$ cat src/rtl/mm_wb_buffer.sv
`default_nettype none
// +----------------------------------------------------------------------------+
// | mm_wb_buffer : de-skews diagonal MXU result bytes into row entries and      |
// |                writes completed rows, in order, to the scratch RAM.         |
// | Revision     : 1.0                                                          |
// +----------------------------------------------------------------------------+
module mm_wb_buffer #(
   parameter int LANES = 16,
   parameter int DW    = 8,
   parameter int AW    = 8
) (
   input  logic                      clk,
   input  logic                      rst_n,
   input  logic                      lsu_mm_wb_ctrl_vld,
   input  logic [$clog2(LANES)-1:0]  lsu_mm_wb_ctrl_row_len,
   input  logic [$clog2(LANES)-1:0]  lsu_mm_wb_ctrl_col_len,
   input  logic [AW+$clog2(LANES)-1:0] lsu_mm_wb_ctrl_start_addr,
   output logic                      lsu_mm_wb_busy,
   output logic                      lsu_mm_wb_done,
   input  logic [LANES-1:0]          mxu_mm_wb_vld,
   input  logic [LANES*DW-1:0]       mxu_mm_wb_data,
   output logic                      lsu_mm_wb_ram_wr_vld,
   input  logic                      lsu_mm_wb_ram_wr_rdy,
   output logic [AW-1:0]             lsu_mm_wb_ram_wr_addr,
   output logic [LANES*DW-1:0]       lsu_mm_wb_ram_wr_data,
   output logic [LANES-1:0]          lsu_mm_wb_ram_wr_mask
);

   localparam int LW = $clog2(LANES);
   localparam int RW = LANES * DW;

   typedef enum logic [1:0] {
      S_IDLE    = 2'd0,
      S_COLLECT = 2'd1,
      S_DRAIN   = 2'd2,
      S_DONE    = 2'd3
   } state_t;

   state_t          r_state;
   state_t          w_state_nxt;
   logic [LW-1:0]   r_row_len;
   logic [LW-1:0]   r_col_len;
   logic [AW-1:0]   r_base;
   logic [LW:0]     r_lane_row [LANES];
   logic [LANES-1:0] r_row_done;
   logic [LW:0]     r_wr_ptr;
   logic [RW-1:0]   r_entry [LANES];

   logic            r_busy;
   logic            r_done;
   logic            r_wr_vld;
   logic [AW-1:0]   r_wr_addr;
   logic [RW-1:0]   r_wr_data;
   logic [LANES-1:0] r_wr_mask;

   logic            w_accept;
   logic            w_issue;
   logic [LW:0]     w_wr_ptr_nxt;
   logic [LANES-1:0] w_cap;
   logic [LANES-1:0] w_done_set;
   logic [LANES-1:0] w_row_done_nxt;
   logic [LANES-1:0] w_mask;
   logic [RW-1:0]   w_wr_data;

   always_comb begin
      w_accept     = r_wr_vld & lsu_mm_wb_ram_wr_rdy;
      w_wr_ptr_nxt = r_wr_ptr + {{LW{1'b0}}, w_accept};
      w_cap        = '0;
      w_done_set   = '0;
      w_mask       = '0;
      w_wr_data    = '0;
      for (int j = 0; j < LANES; j++) begin
         w_mask[j] = (LW'(j) <= r_col_len);
         w_cap[j]  = (r_state == S_COLLECT) && mxu_mm_wb_vld[j] &&
                     (LW'(j) <= r_col_len) && (r_lane_row[j] <= {1'b0, r_row_len});
      end
      // A capture on the last active lane closes the row it lands in.
      if (w_cap[r_col_len])
         w_done_set[r_lane_row[r_col_len][LW-1:0]] = 1'b1;
      w_row_done_nxt = r_row_done | w_done_set;
      w_issue = (w_wr_ptr_nxt <= {1'b0, r_row_len}) && w_row_done_nxt[w_wr_ptr_nxt[LW-1:0]];
      // Bytes landing this edge in the row about to be presented bypass the entry.
      for (int j = 0; j < LANES; j++) begin
         if (w_cap[j] && (r_lane_row[j][LW-1:0] == w_wr_ptr_nxt[LW-1:0]))
            w_wr_data[j*DW +: DW] = mxu_mm_wb_data[j*DW +: DW];
         else
            w_wr_data[j*DW +: DW] = r_entry[w_wr_ptr_nxt[LW-1:0]][j*DW +: DW];
      end
   end

   always_comb begin
      w_state_nxt = r_state;
      case (r_state)
         S_IDLE:    if (lsu_mm_wb_ctrl_vld) w_state_nxt = S_COLLECT;
         S_COLLECT: if (w_row_done_nxt[r_row_len]) w_state_nxt = S_DRAIN;
         S_DRAIN:   if (w_accept && (r_wr_ptr == {1'b0, r_row_len})) w_state_nxt = S_DONE;
         default:   w_state_nxt = S_IDLE;
      endcase
   end

   always_ff @(posedge clk) begin
      if (!rst_n) begin
         r_state    <= S_IDLE;
         r_row_len  <= '0;
         r_col_len  <= '0;
         r_base     <= '0;
         r_row_done <= '0;
         r_wr_ptr   <= '0;
         r_busy     <= 1'b0;
         r_done     <= 1'b0;
         r_wr_vld   <= 1'b0;
         r_wr_addr  <= '0;
         r_wr_data  <= '0;
         r_wr_mask  <= '0;
         for (int j = 0; j < LANES; j++) r_lane_row[j] <= '0;
      end else begin
         r_state <= w_state_nxt;
         r_busy  <= (w_state_nxt != S_IDLE);
         r_done  <= (w_state_nxt == S_DONE);
         case (r_state)
            S_IDLE: begin
               r_wr_vld <= 1'b0;
               if (lsu_mm_wb_ctrl_vld) begin
                  r_row_len  <= lsu_mm_wb_ctrl_row_len;
                  r_col_len  <= lsu_mm_wb_ctrl_col_len;
                  r_base     <= lsu_mm_wb_ctrl_start_addr[AW+LW-1:LW];
                  r_row_done <= '0;
                  r_wr_ptr   <= '0;
                  for (int j = 0; j < LANES; j++) r_lane_row[j] <= '0;
               end
            end
            S_COLLECT, S_DRAIN: begin
               for (int j = 0; j < LANES; j++)
                  if (w_cap[j]) r_lane_row[j] <= r_lane_row[j] + (LW+1)'(1);
               r_row_done <= w_row_done_nxt;
               r_wr_ptr   <= w_wr_ptr_nxt;
               // A presented write holds until accepted.
               if (!r_wr_vld || w_accept) begin
                  r_wr_vld <= w_issue;
                  if (w_issue) begin
                     r_wr_addr <= r_base + AW'(w_wr_ptr_nxt[LW-1:0]);
                     r_wr_data <= w_wr_data;
                     r_wr_mask <= w_mask;
                  end
               end
            end
            default: r_wr_vld <= 1'b0;
         endcase
      end
   end

   always_ff @(posedge clk) begin
      for (int j = 0; j < LANES; j++)
         if (w_cap[j])
            r_entry[r_lane_row[j][LW-1:0]][j*DW +: DW] <= mxu_mm_wb_data[j*DW +: DW];
   end

   assign lsu_mm_wb_busy        = r_busy;
   assign lsu_mm_wb_done        = r_done;
   assign lsu_mm_wb_ram_wr_vld  = r_wr_vld;
   assign lsu_mm_wb_ram_wr_addr = r_wr_addr;
   assign lsu_mm_wb_ram_wr_data = r_wr_data;
   assign lsu_mm_wb_ram_wr_mask = r_wr_mask;

endmodule
`default_nettype wire

$ cat config.mk
export PLATFORM = ihp-sg13g2
export DESIGN_NAME = mm_wb_buffer
export DESIGN_NICKNAME = d
export VERILOG_FILES = /design/src/rtl/mm_wb_buffer.sv
export SDC_FILE = /design/constraint.sdc
export NUM_CORES = 2
export LEC_CHECK = 0
export BUFFER_PORTS_ARGS = -buffer_cell sg13g2_buf_2
export CAP_MARGIN = 10
export CORE_MARGIN = 20
export CORE_UTILIZATION = 30
export DETAILED_ROUTE_END_ITERATION = 8
export SYNTH_ARGS = -nofsm -noshare
export SYNTH_HDL_FRONTEND = slang
export SYNTH_SLANG_ARGS = --single-unit
$ cat constraint.sdc
create_clock -name clk -period 4.45 [get_ports clk]
set_clock_uncertainty 0.2 [all_clocks]
set_input_delay 0.2225 -clock clk [delete_from_list [all_inputs] [get_ports clk]]
set_output_delay 0.2225 -clock clk [all_outputs]
set_load 0.05 [all_outputs]
==> metrics.csv <==
metric,value,unit
CP top delay family,simple AND/OR/NAND/NOR gates,
setup slack after layout,0.570,ns
Syn Area/Cell,25.6,um2
Filler cells,40700,
Setup crit end kind,flip-flop,
layout cell share with drive strength beyond 1,7.27,%
Relative slew margins,59.8,%
Core Area,0.678,mm2
vias in the first global route,73300,
max-fanout violation count,1,
WL/cell,40.0,um
post-synthesis compound-gate area fraction,2.15,%
Post-Synthesis Cells,8015,
CP cell instances,buf_1 > buf_1 > inv_1 > a221oi_1 > o21ai_1 > a21oi_1 > or3_1 > nor4_2 > nor2_1 > a221oi_1 > or3_2 > buf_8 > buf_1 > buf_1 > a21oi_1 > nor3_1,
Clock Latency Late Sink,0.46,ns
Die Height,866,um
CP Class,flip-flop to flip-flop,
Clock Tree Root,buf_16,
warning count from the yosys run,1,
FMAX,258,MHz
vias per cell,6.19,
synthesized area,0.205,mm2
Final Cell Area,0.242,mm2
max_cap viols,0,
routed via count,68400,
Startpoint Class,flip-flop,
Tap Count,0,
Rows,217,
hold crit path type,flip-flop to flip-flop,
DRT iter0 DRCs,3480,
routability cong.,0.474,
XOR/XNOR Fraction of Synth Area,0.645,%
TritonCTS Buffers,364,
Fin. Hold Viols,0,
status,"complete, but fails checks",
GRT overflow,0,
multiplexer share of the synthesized area,31.4,%
All-Layer GR Usage,7.28,%
Die X,866,um
die footprint,0.750,mm2
antenna-violating nets left,0,
First-pass DRT Iterations,5,
initial antenna violation count,50,
register area share after synthesis,55.6,%
WP data required,4.57,ns
most frequent CP cell,buf_1,
Layout area overhead,18.4,%
Initial Util,30.2,%
fin. max-slew vios,0,
failing checks,fanout limit,
Most used DFF post-synth,dfrbpq_1,
Layout Nets,11200,
pre-CTS setup slack,0.542,ns
RSZ-0062 raised after global routing,false,
number of buffers and inverters on the critical path,6,
H-tree depth,6,
Leak Pwr,28.8,uW
Clock Sinks,2326,
final count of negative-setup-slack endpoints,0,
worst-path maximum fanout,8,
most frequent cells in the layout,"dfrbpq_1 (2326), tiehi (2326), mux2_1 (2155), buf_1 (761), mux4_1 (660)",
Max stage delay on crit path,0.43,ns
I/O Pins,323,
setup_tns,0,ns
port bufs,318,
main combinational cell family by area after synthesis,multiplexers,
final hold slack,0.0982,ns
synthesized flop and latch total,2326,
drt drc,0,
Simple-Gate Fraction of Synth Area,5.36,%
Slew @ Worst Pin,1.01,ns
overall routed net length,442000,um
Post-DP HPWL,335000,um
first-pass GRT wire length,626000,um
CP max-delay cell,or3_2,
Area after DPL,0.221,mm2
clock-pin transition on the worst setup and hold timing paths,0.03,ns
flop2flop setup slack,0.57,ns
Synth cell types,41,
worst vdd rail ir drop,5.50,mV
pin count of the biggest net entering global routing,9,
final worst path period share,87.2,%
CTS Buffer Depth,4,
PwrDens,218,mW/mm2
CTS tree,built,
CP arrival,4.00,ns
Tmin final,3.88,ns
[sequential cells by signal, indices dropped and copies added (netlist names), named ones only]
name / cells
r_base: 8
r_row_len: 4
lsu_mm_wb_ram_wr_addr: 8
lsu_mm_wb_ram_wr_data: 128
r_entry: 2048
r_row_done: 16
r_wr_ptr: 5
r_lane_row: 80
lsu_mm_wb_ram_wr_vld: 1
lsu_mm_wb_ram_wr_mask: 16
lsu_mm_wb_busy: 1
r_col_len: 4
r_state: 2
lsu_mm_wb_done: 1
[cells in the mapped netlist, types with 9 or more instances]
library cell | count | area share [%]
nand3b_1 | 9 | 0.056
and3_1 | 13 | 0.081
mux4_1 | 660 | 12
buf_16 | 17 | 0.38
nand2b_1 | 76 | 0.34
a221oi_1 | 61 | 0.43
o21ai_1 | 92 | 0.41
nor3_1 | 314 | 1.4
dfrbpq_1 | 2326 | 56
a21oi_1 | 240 | 1.1
buf_1 | 779 | 2.8
nand3_1 | 87 | 0.39
nor2_1 | 200 | 0.71
buf_4 | 43 | 0.30
buf_2 | 153 | 0.68
nand4_1 | 27 | 0.14
or3_1 | 10 | 0.062
nand2_1 | 233 | 0.83
and2_1 | 69 | 0.31
buf_8 | 50 | 0.58
nor2b_1 | 136 | 0.60
nor3_2 | 23 | 0.18
xnor2_1 | 85 | 0.60
inv_1 | 52 | 0.14
a21o_1 | 13 | 0.081
a22oi_1 | 31 | 0.16
or2_1 | 18 | 0.080
mux2_1 | 2155 | 19
nor4_1 | 19 | 0.10
[routing by layer]
metal	vias to the layer above	GRT usage (%)	wire length [um]
Metal2	32000	17.5	234000
Metal1	35300	-	-
Metal4	46	0.156	10100
Metal3	1093	12.0	197000
Metal5	-	0	378
[kinds of logic (layout without fill, tap and decap cells)]
group,after synthesis,after routing
other cells,1,2335
compound gates,438,438
mux,2815,2815
flops,2326,2326
xor+xnor,91,91
buf+inv,1096,1798
simple gates,1248,1248
[layout make-up]
| type | instances | area, um2 | share of cell area, % |
|---|---|---|---|
| antenna | 9 | 49.0 | 0.0202 |
| clock buffer | 393 | 17800 | 7.35 |
| clock inverter | 2 | 10.9 | 0.00449 |
| inverter | 54 | 298 | 0.123 |
| multi-input combinational | 4592 | 81000 | 33.4 |
| sequential | 2326 | 114000 | 47.0 |
| tie | 2326 | 16900 | 6.96 |
| timing repair buffer | 1349 | 12500 | 5.16 |
[power by group]
| group | internal, uW | total [uW] | switching [uW] |
|---|---|---|---|
| registers | 29200 | 29500 | 254 |
| logic | 1720 | 3810 | 2090 |
| clock network | 12800 | 19500 | 6620 |
| total | 43800 | 52800 | 8960 |
[what timing repair did]
item / 4_1_cts / 5_1_grt
gates resized for setup: 0 / 0
hold buffers: 209 / 3
setup buffers: 0 / 0
hold endpoints to repair: 2093 / 7
[worst paths after layout]
check / startpoint / endpoint / depth (start not counted)
setup / recovery: r_row_len[2]$_SDFFE_PN0P_ / lsu_mm_wb_ram_wr_data[75]$_SDFFE_PN0P_ / 16
hold / removal: lsu_mm_wb_ram_wr_mask[8]$_SDFFE_PN0P_ / lsu_mm_wb_ram_wr_mask[8]$_SDFFE_PN0P_ / 2
setup reg to reg: r_row_len[2]$_SDFFE_PN0P_ / lsu_mm_wb_ram_wr_data[75]$_SDFFE_PN0P_ / 16
hold reg to reg: lsu_mm_wb_ram_wr_mask[8]$_SDFFE_PN0P_ / lsu_mm_wb_ram_wr_mask[8]$_SDFFE_PN0P_ / 2
[through the flow]
stage | instances | total power [uW] | util (%)
6_report | 11100 | 52800 | 35.8
5_1_grt | 11000 | 53900 | 35.8
4_1_cts | 11000 | 52800 | 35.8
3_5_place_dp | 10400 | 33400 | 32.6
3_3_place_gp | 10400 | 33400 | 32.6
2_1_floorplan | 10300 | 32300 | -
[tightest hold or removal path, delay by kind of cell, from the launching register on]
family	cells	cell delay, ns
AO/OA/AOI/OAI	1	0.04
AND/OR/NAND/NOR	1	0.04
flip-flops	1	0.18
Power figures use the tool's default switching activity.
